File: src/rtl/lif_pkg.sv
// Shared types and constants for the LIF sweep scheduler and the LIF core.
package lif_pkg;

  // Default neuron count and potential width shared with the LIF core.
  localparam int unsigned NUM_NEURONS_DEFAULT = 4;
  localparam int unsigned WIDTH_DEFAULT       = 8;

  localparam int unsigned IDX_W    = $clog2(NUM_NEURONS_DEFAULT);
  localparam int unsigned REFRAC_W = 3;

  typedef enum logic [1:0] {
    IDLE,
    CHECK,
    REQ,
    DONE
  } sched_state_t;

endpackage

File: src/rtl/lif_tick_prescaler.sv
// Free-running tick prescaler: one-cycle tick every PRESCALE enabled cycles.
module lif_tick_prescaler #(
  parameter int unsigned PRESCALE = 10_000_000
) (
  input  logic clk,
  input  logic rst_n,
  input  logic enable,
  output logic tick
);

  localparam int unsigned   CntW = $clog2(PRESCALE);
  localparam logic [CntW-1:0] Last = CntW'(PRESCALE - 1);

  logic [CntW-1:0] cnt_q, cnt_d;

  // Next count: advance and wrap only while enabled, otherwise hold.
  always_comb begin
    cnt_d = cnt_q;
    if (enable) begin
      cnt_d = (cnt_q == Last) ? '0 : cnt_q + CntW'(1);
    end
  end

  // Count register with synchronous reset.
  always_ff @(posedge clk) begin
    if (!rst_n) begin
      cnt_q <= '0;
    end else begin
      cnt_q <= cnt_d;
    end
  end

  // Gated by enable so a held count of PRESCALE-1 does not repeat the tick.
  assign tick = enable && (cnt_q == Last);

endmodule

File: src/rtl/lif_sweep_scheduler.sv
// Time-multiplexes one LIF update datapath across NUM_NEURONS virtual neurons.
// Each tick starts a sweep that serves every non-refractory neuron in order.
module lif_sweep_scheduler
  import lif_pkg::*;
#(
  parameter int unsigned NUM_NEURONS = 4,
  parameter int unsigned WIDTH       = WIDTH_DEFAULT,
  parameter int unsigned PRESCALE    = 10_000_000,
  parameter int unsigned REFRAC      = 2
) (
  input  logic                           clk,
  input  logic                           rst_n,
  input  logic                           enable,
  input  logic [NUM_NEURONS-1:0]         stim,
  output logic                           dp_req,
  output logic [$clog2(NUM_NEURONS)-1:0] dp_idx,
  output logic [WIDTH-1:0]               dp_v_in,
  output logic                           dp_stim,
  input  logic                           dp_ack,
  input  logic [WIDTH-1:0]               dp_v_out,
  input  logic                           dp_fire,
  output logic [NUM_NEURONS-1:0]         spike,
  output logic                           busy,
  output logic                           sweep_done,
  output logic                           overrun
);

  localparam int unsigned         IdxW       = $clog2(NUM_NEURONS);
  localparam logic [IdxW-1:0]     LastIdx    = IdxW'(NUM_NEURONS - 1);
  localparam logic [REFRAC_W-1:0] RefracInit = REFRAC_W'(REFRAC);

  logic tick;

  sched_state_t               state_q;
  logic [IdxW-1:0]            idx_q;
  logic [WIDTH-1:0]           v_q      [NUM_NEURONS];
  logic [REFRAC_W-1:0]        refrac_q [NUM_NEURONS];
  logic [NUM_NEURONS-1:0]     stim_q;
  logic [NUM_NEURONS-1:0]     spike_q;
  logic                       req_q;
  logic                       busy_q;
  logic                       done_q;
  logic                       overrun_q;

  lif_tick_prescaler #(
    .PRESCALE (PRESCALE)
  ) u_prescaler (
    .clk    (clk),
    .rst_n  (rst_n),
    .enable (enable),
    .tick   (tick)
  );

  // Sweep FSM and per-neuron register file; all outputs are registered.
  always_ff @(posedge clk) begin
    if (!rst_n) begin
      state_q   <= IDLE;
      idx_q     <= '0;
      stim_q    <= '0;
      spike_q   <= '0;
      req_q     <= 1'b0;
      busy_q    <= 1'b0;
      done_q    <= 1'b0;
      overrun_q <= 1'b0;
      for (int i = 0; i < NUM_NEURONS; i++) begin
        v_q[i]      <= '0;
        refrac_q[i] <= '0;
      end
    end else begin
      done_q <= 1'b0;
      // A tick that lands outside IDLE is dropped but remembered.
      if (tick && (state_q != IDLE)) begin
        overrun_q <= 1'b1;
      end
      unique case (state_q)
        IDLE: begin
          if (tick) begin
            stim_q  <= stim;
            spike_q <= '0;
            busy_q  <= 1'b1;
            idx_q   <= '0;
            state_q <= CHECK;
          end
        end
        CHECK: begin
          if (refrac_q[idx_q] != '0) begin
            // Refractory neuron: count down and skip the datapath.
            refrac_q[idx_q] <= refrac_q[idx_q] - REFRAC_W'(1);
            if (idx_q == LastIdx) begin
              done_q  <= 1'b1;
              state_q <= DONE;
            end else begin
              idx_q   <= idx_q + IdxW'(1);
              state_q <= CHECK;
            end
          end else begin
            req_q   <= 1'b1;
            state_q <= REQ;
          end
        end
        REQ: begin
          if (dp_ack) begin
            req_q <= 1'b0;
            if (dp_fire) begin
              v_q[idx_q]      <= '0;
              refrac_q[idx_q] <= RefracInit;
              spike_q[idx_q]  <= 1'b1;
            end else begin
              v_q[idx_q] <= dp_v_out;
            end
            if (idx_q == LastIdx) begin
              done_q  <= 1'b1;
              state_q <= DONE;
            end else begin
              idx_q   <= idx_q + IdxW'(1);
              state_q <= CHECK;
            end
          end
        end
        DONE: begin
          busy_q  <= 1'b0;
          state_q <= IDLE;
        end
        default: state_q <= IDLE;
      endcase
    end
  end

  // Operands come straight from the register file; they cannot change in REQ.
  assign dp_req     = req_q;
  assign dp_idx     = idx_q;
  assign dp_v_in    = v_q[idx_q];
  assign dp_stim    = stim_q[idx_q];
  assign spike      = spike_q;
  assign busy       = busy_q;
  assign sweep_done = done_q;
  assign overrun    = overrun_q;

endmodule

File: config.mk
export PLATFORM = asap7
export DESIGN_NAME = lif_sweep_scheduler
export DESIGN_NICKNAME = d
export VERILOG_FILES = /design/src/rtl/lif_pkg.sv /design/src/rtl/lif_tick_prescaler.sv /design/src/rtl/lif_sweep_scheduler.sv
export SDC_FILE = /design/constraint.sdc
export NUM_CORES = 1
export LEC_CHECK = 0
export BUFFER_PORTS_ARGS = -buffer_cell BUFx2_ASAP7_75t_R
export CORE_UTILIZATION = 50
export CORNER = WC
export CTS_BUF_LIST = BUFx16f_ASAP7_75t_R
export CTS_CLUSTER_SIZE = 10
export DETAILED_ROUTE_END_ITERATION = 10
export PLACE_DENSITY = 0.7
export RECOVER_POWER = 25
export SKIP_CTS_REPAIR_TIMING = 1
export SYNTH_ARGS = -nofsm -noshare
export SYNTH_HDL_FRONTEND = slang
export SYNTH_SLANG_ARGS = --single-unit
File: constraint.sdc
# times in ps, capacitances in fF
create_clock -name clk -period 900 [get_ports clk]
set_clock_uncertainty 10 [all_clocks]
set_input_delay 180 -clock clk [delete_from_list [all_inputs] [get_ports clk]]
set_output_delay 180 -clock clk [all_outputs]
set_load 3 [all_outputs]
==> metrics.md, run 1 <==
| Metric | Value |
|---|---|
| Register bit total from synthesis | 86 |
| Area grow syn2layout | 10.5% |
| WL final | 1140 um |
| RR Endpoint | refrac_q[3][1] |
| Power Total | 0.201 mW |
| Critical Path Fanout Max | 32 |
| Final nets | 545 |
| Top achievable clock speed | 1540 MHz |
| Combinational Power Share | 0.022 |
| FF-to-FF path depth | 6 |
| Drt first-iter violations | 124 |
| Clock latency on the worst-skew pair | 67 ps |
| Final Setup Violations | 0 |
| Crit path launch type | flip-flop |
| Vias per cell | 6.88 |
| VDD IR max | 2.18 mV |
| Syn_nets | 531 |
| Setup_tns | 0 ps |
| P_sw | 0.0412 mW |
| CTS clk-pin slew, worst paths | 17 ps |
| Unrepaired setup endpoints after global routing | false |
| Worst hold start | u_prescaler.cnt_q[6] |
| Switching Share | 0.205 |
| Most frequent cells in the layout | 85 x DFFHQNx1, 65 x INVx1, 64 x AO21x1 |
| Die X | 13.1 um |
| Mapped Cells | 514 |
| Hold Path Sink | u_prescaler.cnt_q[6] |
| Layout cell share with drive strength beyond 1 | 0.272 |
| CTS tree | built |
| Pre-antenna DRT Iters | 4 |
| Post-route ant nets | 0 |
| Synth cell types | 24 |
| Critical Path End Type | primary output |
| Worst hold path depth | 2 |
| Outcome | finished, final reports clean |
| Vias in the first global route | 3988 |
| Grt ovf | 0 |
| Die span in y | 13.1 um |
| Slew Viols, Final | 0 |
| Clock Sinks | 86 |
| Worst slack, placed | 297 ps |
| Ys async rst share | 0 |
| Port Buf Inserts | 35 |
| Commonest non-fill, non-tap cell in the layout | DFFHQNx1 |
| Core ar. | 120 um^2 |
| Flop2flop setup slack | 313 ps |
| DRC Markers | 0 |
| GRT Overall Usage | 0.0815 |
| Top_reg_cell synth | DFFHQNx1 |
| Clk pwr share | 0.528 |
| Final Critical Period | 650 ps |
| WP data required | 710 ps |
| Post-DP HPWL | 784 um |
| Cell Pwr Density | 2940 nW/um^2 |
| Routed wire per std cell | 1.85 um |
| Final setup margin | 250 ps |
| I/O pin count | 36 |
| Internal | 0.159 mW |
| Mean post-synth cell area | 0.121 um^2 |
| Slew margin rel. | 0.298 |
| YS warnings | 1 |
| Cts bufs inserted | 9 |
| Maximum clock insertion buffer count | 2 |
| Via count | 4218 |
| Critical path arrival | 460 ps |
| Pin count of the biggest net entering global routing | 39 |
| Number of fill cells | 634 |
| First-pass GRT wire length | 1840 um |
| Type of the most critical hold path | flip-flop to flip-flop |
| Maxcap violations | 0 |
| Final Cell Area | 68.5 um^2 |
| Fin util | 0.573 |
| Final cycle utilization of the critical path | 0.722 |
| Sequential-to-total area share from yosys stat | 0.405 |
| Kind of critical path | flip-flop to primary output |
| Initial core utilization | 0.519 |
| DIE AREA | 173 um^2 |
| # diodes | 0 |
| Row count | 40 |
| Final Hold Viols | 0 |
| Gpl congestion | 0.523 |
| Flop pwr share | 0.450 |
| Mapped Area | 62.0 um^2 |
| DP Area | 64.5 um^2 |
| CTS H-tree lvls | 3 |
| Worst-Margin Slew | 225 ps |
| Clock Root Buffer | BUFx16f |
| Leakage | 969 nW |
[power by group through the flow]
stage,combinational [mW],sequential (mW),clock (mW)
global placement,0.00443,0.0930,0
CTS,0.00445,0.0906,0.107
finish,0.00442,0.0906,0.106
global route,0.00465,0.0905,0.110
floorplan,0.00341,0.0930,0
detailed placement,0.00443,0.0930,0
[worst max-delay path by stage]
| stage | start | endpoint |
|---|---|---|
| after detailed placement | enable | dp_idx[1] |
| after CTS | flip-flop | dp_v_in[5] |
| after global placement | enable | dp_idx[1] |
| after floorplan | enable | u_prescaler.cnt_q[22] |
| after global routing | flip-flop | dp_v_in[1] |
| final | flip-flop | dp_v_in[7] |
[layout make-up]
class | instances | area (um^2) | share of cell area
Multi-Input combinational cell | 329 | 31.6 | 0.461
Clock buffer | 11 | 3.53 | 0.0515
Sequential cell | 86 | 25.1 | 0.366
Inverter | 65 | 2.84 | 0.0415
Tap cell | 80 | 2.33 | 0.0341
Timing Repair Buffer | 37 | 2.71 | 0.0396
Clock inverter | 5 | 0.423 | 0.00617
[synth_stat cells, drive strengths merged (3+ instances only)]
library cell,count,area [um^2]
NOR2,31,2.71
OR2,9,0.787
OA21,11,1.12
AND3,47,4.11
OR5,6,0.700
BUF,34,2.51
XOR2,6,0.962
OR3,16,1.40
DFFHQN,86,25.1
AOI21,3,0.350
XNOR2,5,0.802
NAND2,38,3.32
OA211,23,2.68
AO32,5,0.583
AND2,35,3.12
OR4,11,1.12
AO21,64,5.60
INV,65,2.84
AND4,6,0.612
OAI21,11,1.28
[registers in the layout, indices dropped and copies added (netlist names), named ones only]
register / count
refrac_q: 12
dp_idx: 2
overrun: 1
state_q: 2
sweep_done: 1
stim_q: 4
spike: 4
v_q: 32
dp_req: 1
u_prescaler.cnt_q: 24
busy: 1
[cell families after synthesis]
family	Yosys count	share of synthesized area
AO/OA/AOI/OAI	119	0.192
flip-flops	86	0.405
XOR/XNOR	11	0.0285
buffers and inverters	99	0.0863
AND/OR/NAND/NOR	199	0.289
[layer usage]
metal / part of all wire / global-route usage / wire length, um / up-vias
M1: - / - / - / 1745
M2: 0.43 / 0.192 / 484 / 2242
M3: 0.47 / 0.153 / 533 / 202
M4: 0.077 / 0.0217 / 87 / 29
M5: 0.028 / 0.0324 / 32 / 0
M6: 0 / 0 / 0 / 0
M7: 0 / 0 / 0 / -
[critical path: stages (launching register included)]
cell and delay [ps]:
DFFHQNx2 126, BUFx3 99, NAND2x1 24, OA211x2 58
AO21x1 37, BUFx2 39
[stage by stage]
stage	hold WS (ps)	cells
after global routing	91.3	613
final	88.3	613
after detailed placement	87.9	597
after CTS	88.5	613
after global placement	85.5	597
after floorplan	83.1	514
(Power assumes the default switching activity.)
==> inputs of run 2 (changes only) <==
--- a/config.mk
+++ b/config.mk
@@ -5,13 +5,14 @@
 export SDC_FILE = /design/constraint.sdc
 export NUM_CORES = 1
 export LEC_CHECK = 0
+export ABC_AREA = 1
 export BUFFER_PORTS_ARGS = -buffer_cell BUFx2_ASAP7_75t_R
 export CORE_UTILIZATION = 50
 export CORNER = WC
 export CTS_BUF_LIST = BUFx16f_ASAP7_75t_R
 export CTS_CLUSTER_SIZE = 10
 export DETAILED_ROUTE_END_ITERATION = 10
-export PLACE_DENSITY = 0.7
+export PLACE_DENSITY = 0.73
 export RECOVER_POWER = 25
 export SKIP_CTS_REPAIR_TIMING = 1
 export SYNTH_ARGS = -nofsm -noshare
==> constraint.sdc (replaced) <==
# times in ps, capacitances in fF
create_clock -name clk -period 570 [get_ports clk]
set_clock_uncertainty 10 [all_clocks]
set_input_delay 114 -clock clk [delete_from_list [all_inputs] [get_ports clk]]
set_output_delay 114 -clock clk [all_outputs]
set_load 3 [all_outputs]
==> run 2 against run 1 <==
Clock power up 42%; worst setup slack worse by 200 ps; cell area up 7.7%; final cell count increased by 6.7%; global-route usage increased by 0.34 points; register-to-register slack got worse by 230 ps; die area increased by 6.9%; hold slack got worse by 22 ps; critical path type unchanged; highest routed layer unchanged.
==> metrics.md, run 2 <==
| Metric | Value |
|---|---|
| Outcome | finished, final reports clean (unchanged) |
| Final cycle utilization of the critical path | 0.916 |
| Final Hold Viols | 0 (unchanged) |
| Mean post-synth cell area | 0.125 um^2 (was 0.121 um^2) |
| Flop2flop setup slack | 78 ps (was 313 ps) |
| Maxcap violations | 0 (unchanged) |
| Cts bufs inserted | 9 (unchanged) |
| Syn_nets | 554 (was 531) |
| Top cell type by total area after synthesis | DFFHQNx1 (unchanged) |
| Layout cell share with drive strength beyond 1 | 0.189 (was 0.272) |
| Final Critical Period | 522 ps |
| Area share of the largest cell type after synthesis | 0.374 (was 0.405) |
| Leakage | 949 nW (was 969 nW) |
| M3 WL | 580 um (was 533 um) |
| Critical path arrival | 398 ps (was 460 ps) |
| Hold Path Sink | v_q[1][4] (was u_prescaler.cnt_q[6]) |
| Most frequent cells in the layout | 86 x DFFHQNx1, 76 x INVx1, 58 x NOR2x1 (was 85 x DFFHQNx1, 65 x INVx1, 64 x AO21x1) |
| Area grow syn2layout | 10.0% (was 10.5%) |
| Final Setup Violations | 0 (unchanged) |
| Max reg flops | 32 (unchanged) |
| Finished Layout Cells | 654 (was 613) |
| VDD IR max | 1.68 mV (was 2.18 mV) |
| Clock Root Buffer | BUFx16f (unchanged) |
| Row count | 42 (was 40) |
| Worst-Margin Slew | 184 ps (was 225 ps) |
| # diodes | 0 (unchanged) |
| Critical Path Fanout Max | 4 (was 32) |
| Die span in y | 13.6 um (was 13.1 um) |
| Ys async rst share | 0 (unchanged) |
| Combinational Power Share | 0.030 (was 0.022) |
| Mapped Cells | 537 (was 514) |
| Top_reg_cell synth | DFFHQNx1 (unchanged) |
| Maximum clock insertion buffer count | 2 (unchanged) |
| Power Total | 0.302 mW (was 0.201 mW) |
| WL final | 1200 um (was 1140 um) |
| Inst Count DP | 638 (was 597) |
| WP data required | 446 ps (was 710 ps) |
| Post-route ant nets | 0 (unchanged) |
| GRT Overall Usage | 0.0849 (was 0.0815) |
| Core ar. | 131 um^2 (was 120 um^2) |
| Drt first-iter violations | 60 (was 124) |
| Via count | 4447 (was 4218) |
| Post-DP HPWL | 928 um (was 784 um) |
| Slew margin rel. | 0.426 (was 0.298) |
| Top achievable clock speed | 1920 MHz |
| Switching Share | 0.221 (was 0.205) |
| Worst hold path depth | 1 (was 2) |
| Gpl congestion | 0.561 (was 0.523) |
| Mapped Area | 67.1 um^2 (was 62.0 um^2) |
| Synth cell types | 34 (was 24) |
| Register bit total from synthesis | 86 (unchanged) |
| Critical Path End Type | primary output (unchanged) |
| Clock Sinks | 86 (unchanged) |
| CTS H-tree lvls | 3 (unchanged) |
| Kind of critical path | flip-flop to primary output (unchanged) |
| RR Endpoint | refrac_q[0][1] (was refrac_q[3][1]) |
| P_sw | 0.0665 mW (was 0.0412 mW) |
| M2 WL | 490 um (was 484 um) |
| Clock latency on the worst-skew pair | 67 ps (about the same) |
| Worst slack, placed | 90.7 ps (was 297 ps) |
| Slew Viols, Final | 0 (unchanged) |
| Flop pwr share | 0.473 (was 0.450) |
| Final setup margin | 48.1 ps (was 250 ps) |
| Pre-antenna DRT Iters | 4 (unchanged) |
| Cell Pwr Density | 4090 nW/um^2 (was 2940 nW/um^2) |
| Worst hold start | v_q[1][4] (was u_prescaler.cnt_q[6]) |
| Regs by FF count | v_q x32, u_prescaler.cnt_q x24, refrac_q x12 (unchanged) |
| Grt ovf | 0 (unchanged) |
| DIE AREA | 184 um^2 (was 173 um^2) |
| Final nets | 582 (was 545) |
| Clk pwr share | 0.497 (was 0.528) |
| Vias in the first global route | 4155 (was 3988) |
| YS warnings | 1 (unchanged) |
| Port Buf Inserts | 35 (unchanged) |
| Routed wire per std cell | 1.84 um (was 1.85 um) |
| Initial core utilization | 0.512 (was 0.519) |
| Commonest cells post-synth | 86 x DFFHQNx1, 74 x INVx1, 58 x NOR2x1 (was 86 x DFFHQNx1, 65 x INVx1, 64 x AO21x1) |
| Unrepaired setup endpoints after global routing | false (unchanged) |
| Setup_tns | 0 ps (unchanged) |
| Sequential-to-total area share from yosys stat | 0.374 (was 0.405) |
| Internal | 0.234 mW (was 0.159 mW) |
| M4 wire length | 96 um (was 87 um) |
| DRC Markers | 0 (unchanged) |
| Fin util | 0.563 (was 0.573) |
| Pin count of the biggest net entering global routing | 23 (was 39) |
| I/O pin count | 36 (unchanged) |
| CTS clk-pin slew, worst paths | 17 ps (about the same) |
| Top cells by area, synth | DFFHQNx1 37%, NOR2x1 7.6%, AO21x1 7.0% (was DFFHQNx1 40%, AO21x1 9.0%, AND3x1 6.6%) |
| Max Used Layer | M5 (unchanged) |
| Most flop-heavy register | v_q (unchanged) |
| Die X | 13.6 um (was 13.1 um) |
| CTS tree | built (unchanged) |
| FF-to-FF path depth | 9 (was 6) |
| Top-count cell post-synth | DFFHQNx1 (unchanged) |
| Vias per cell | 6.80 (was 6.88) |
| Commonest non-fill, non-tap cell in the layout | DFFHQNx1 (unchanged) |
| First-pass GRT wire length | 1960 um (was 1840 um) |
| Type of the most critical hold path | flip-flop to flip-flop (unchanged) |
| Crit path launch type | flip-flop (unchanged) |
run 2: changes by cell type in the layout (fill, tap and decap cells not counted), sizes merged, moves of 17 or more:
cell   before  now
INV        70   87
OAI22       0   19
OA211      23    0
NAND2      38   58
NOR2       31   64
OAI21      11   33
AND3       47   23
AOI21       3   24
run 2: stage by stage:
stage	cell area [um^2]	hold WS, ps
floorplan	67.1	64.8
global placement	70.1	66.5
detailed placement	70.1	67.1
CTS	73.8	64.8
global route	73.8	65.7
finish	73.8	66.7
run 2: cell families after synthesis:
logic type,after synthesis,synth area share
XOR/XNOR,2,0.00478
AO/OA/AOI/OAI,153,0.251
buffers and inverters,106,0.0917
flip-flops,86,0.374
AND/OR/NAND/NOR,190,0.278
run 2: how the worst max path moves through the flow:
| stage | start | slack (ps) | to |
|---|---|---|---|
| floorplan | dp_idx[0] | 103 | dp_stim |
| global placement | rst_n | 101 | refrac_q[3][1] |
| detailed placement | rst_n | 91 | refrac_q[3][1] |
| CTS | dp_idx[0] | 43 | dp_stim |
| global route | dp_idx[0] | 33 | dp_stim |
| finish | dp_idx[0] | 48 | dp_stim |
run 2: layout make-up:
type | instances | area (um^2)
clock buffer | 9 | 2.89
clock inverter | 7 | 0.802
fill | 704 | 57.2
inverter | 81 | 3.67
multi-input combinational | 345 | 35.9
sequential | 86 | 25.1
tap | 84 | 2.45
timing repair buffer | 42 | 3.06
run 2: power by group through the flow:
stage	logic, mW	registers, mW	clock network (mW)
floorplan	0.00697	0.146	0
global placement	0.00913	0.146	0
detailed placement	0.00920	0.146	0
CTS	0.00921	0.143	0.151
global route	0.00966	0.142	0.155
finish	0.00913	0.143	0.150
run 2: per-layer routing:
layer | global-route usage | vias to the layer above
M4 | 0.0209 | 40
M7 | 0 | -
M6 | 0 | 0
M1 | - | 1810
M2 | 0.199 | 2388
M5 | 0.0285 | 0
M3 | 0.166 | 209
run 2: critical path, stage by stage, from the launching register on:
cell and delay, ps:
DFFHQNx1 97, INVx1 47, NOR2x1 28, INVx1 44, OAI22x1 27, AO221x1 50
BUFx2 38
==> inputs of run 3 (changes only) <==
--- a/config.mk
+++ b/config.mk
@@ -10,9 +10,9 @@
 export CORE_UTILIZATION = 50
 export CORNER = WC
 export CTS_BUF_LIST = BUFx16f_ASAP7_75t_R
-export CTS_CLUSTER_SIZE = 10
+export CTS_CLUSTER_SIZE = 25
 export DETAILED_ROUTE_END_ITERATION = 10
-export PLACE_DENSITY = 0.73
+export PLACE_DENSITY = 0.76
 export RECOVER_POWER = 25
 export SKIP_CTS_REPAIR_TIMING = 1
 export SYNTH_ARGS = -nofsm -noshare
==> run 3 against run 2 <==
Clock-buffer cell count increased by 1; die area is the same; first-iteration DRC count grew 15%; wire length fell by 0.42%; maximum frequency shrank 0.94%; global-route usage is essentially flat; cell area is 0.38% lower; core utilization shrank 0.21 points; non-clock buffer count did not move; via count down 0.20%; worst setup slack got worse by 4.9 ps; critical endpoint is now dp_v_in[5]; highest routed layer unchanged.
==> metrics.md, run 3 (same netlist as run 2, synthesis figures left out) <==
| Metric | Value |
|---|---|
| CTS clk-pin slew, worst paths | 16 ps (was 17 ps) |
| Die span in y | 13.6 um (unchanged) |
| Final Setup Violations | 0 (unchanged) |
| Core ar. | 131 um^2 (unchanged) |
| Crit path launch type | flip-flop (unchanged) |
| Grt ovf | 0 (unchanged) |
| Critical Path End Type | primary output (unchanged) |
| Drt first-iter violations | 69 (was 60) |
| Cts bufs inserted | 9 (unchanged) |
| Flop2flop setup slack | 61 ps (was 78 ps) |
| CTS tree | built (unchanged) |
| Clock latency on the worst-skew pair | 66 ps (was 67 ps) |
| RR Endpoint | refrac_q[1][0] (was refrac_q[0][1]) |
| Worst hold start | v_q[1][1] (was v_q[1][4]) |
| Critical Path Fanout Max | 11 (was 4) |
| CTS H-tree lvls | 3 (unchanged) |
| Die X | 13.6 um (unchanged) |
| DRC Markers | 0 (unchanged) |
| Setup_tns | 0 ps (unchanged) |
| Via count | 4438 (was 4447) |
| Vias in the first global route | 4267 (was 4155) |
| Cell Pwr Density | 4130 nW/um^2 (was 4090 nW/um^2) |
| WL final | 1200 um (about the same) |
| Number of fill cells | 658 (was 704) |
| Clock Root Buffer | BUFx16f (unchanged) |
| # diodes | 0 (unchanged) |
| Regs by FF count | v_q x32, u_prescaler.cnt_q x24, refrac_q x12 (unchanged) |
| Type of the most critical hold path | flip-flop to flip-flop (unchanged) |
| Commonest non-fill, non-tap cell in the layout | DFFHQNx1 (unchanged) |
| Final Critical Period | 527 ps (was 522 ps) |
| VDD IR max | 2.02 mV (was 1.68 mV) |
| Unrepaired setup endpoints after global routing | false (unchanged) |
| Flip-flop and latch area | 25.1 um^2 (unchanged) |
| Most flop-heavy register | v_q (unchanged) |
| Slew margin rel. | 0.472 (was 0.426) |
| Final Hold Viols | 0 (unchanged) |
| Worst hold path depth | 1 (unchanged) |
| Area taken by multi-input logic gates | 35.8 um^2 (was 35.9 um^2) |
| Initial core utilization | 0.512 (unchanged) |
| Most frequent cells in the layout | 86 x DFFHQNx1, 77 x INVx1, 58 x NOR2x1 (was 86 x DFFHQNx1, 76 x INVx1, 58 x NOR2x1) |
| Slew Viols, Final | 0 (unchanged) |
| Kind of critical path | flip-flop to primary output (unchanged) |
| Area grow syn2layout | 9.61% (was 10.0%) |
| Post-route ant nets | 0 (unchanged) |
| I/O pin count | 36 (unchanged) |
| Final nets | 582 (unchanged) |
| Layout cell share with drive strength beyond 1 | 0.183 (was 0.189) |
| Pin count of the biggest net entering global routing | 23 (unchanged) |
| Pre-antenna DRT Iters | 4 (unchanged) |
| WP data required | 446 ps (about the same) |
| Post-DP HPWL | 919 um (was 928 um) |
| Port Buf Inserts | 35 (unchanged) |
| Critical path arrival | 403 ps (was 398 ps) |
| Maximum clock insertion buffer count | 2 (unchanged) |
| Clock Sinks | 86 (unchanged) |
| Final cycle utilization of the critical path | 0.924 (was 0.916) |
| First-pass GRT wire length | 1950 um (was 1960 um) |
| DIE AREA | 184 um^2 (unchanged) |
| Max reg flops | 32 (unchanged) |
| Maxcap violations | 0 (unchanged) |
| Routed wire per std cell | 1.84 um (about the same) |
| Hold slack | 67.2 ps (was 66.7 ps) |
| Gpl congestion | 0.570 (was 0.561) |
| Hold Path Sink | v_q[1][1] (was v_q[1][4]) |
| GRT Overall Usage | 0.0846 (was 0.0849) |
| Worst-Margin Slew | 169 ps (was 184 ps) |
| Row count | 42 (unchanged) |
| Outcome | finished, final reports clean (unchanged) |
| FF-to-FF path depth | 8 (was 9) |
| Vias per cell | 6.81 (was 6.80) |
| Top achievable clock speed | 1900 MHz (was 1920 MHz) |
| Leakage | 949 nW (about the same) |
[run 3: report_power, final]
part / leakage [nW] / switching (mW) / total (mW) / internal, mW
clock network: 74.3 / 0.0557 / 0.151 / 0.0957
logic: 659 / 0.00592 / 0.00909 / 0.00251
registers: 216 / 0.000268 / 0.143 / 0.142
[run 3: per-stage QoR]
step / cell area [um^2] / setup WS, ps / power, mW / util / cells
3_5_place_dp: 70.1 / 99.2 / 0.156 / 0.535 / 638
2_1_floorplan: 67.1 / 103 / 0.153 / - / 537
3_3_place_gp: 70.1 / 107 / 0.156 / 0.535 / 638
4_1_cts: 73.6 / 50.0 / 0.305 / 0.562 / 652
6_report: 73.5 / 43.2 / 0.303 / 0.561 / 652
5_1_grt: 73.5 / 24.5 / 0.310 / 0.561 / 652
[run 3: routing by layer]
layer | up-vias | global-route usage | wire (um)
M5 | 0 | 0.0250 | 34
M7 | - | 0 | 0
M6 | 0 | 0 | 0
M2 | 2401 | 0.169 | 437
M4 | 38 | 0.0270 | 84
M3 | 191 | 0.188 | 641
M1 | 1808 | - | -
[run 3: worst max path at each step]
stage	start	end	slack, ps	cells past startpoint
6_report	flip-flop	dp_v_in[5]	43	5
3_3_place_gp	enable	u_prescaler.cnt_q[20]	107	8
2_1_floorplan	dp_idx[0]	dp_stim	103	5
5_1_grt	flip-flop	dp_v_in[2]	25	5
4_1_cts	dp_idx[1]	dp_stim	50	5
3_5_place_dp	enable	u_prescaler.cnt_q[20]	99	8
[run 3: area by class of cell]
type | count | area share
multi-input cells | 345 | 0.487
flip-flops and latches | 86 | 0.341
inverters | 81 | 0.0498
clock buffers | 10 | 0.0436
repair buffers | 42 | 0.0418
well taps | 84 | 0.0333
clock inverters | 4 | 0.00357
[run 3: worst max-delay path, stage by stage, from the launching register on]
cell and delay [ps]:
DFFHQNx1 109, INVx1 84, AO21x1 51, AO21x1 36
NAND2x1 20, BUFx2 37
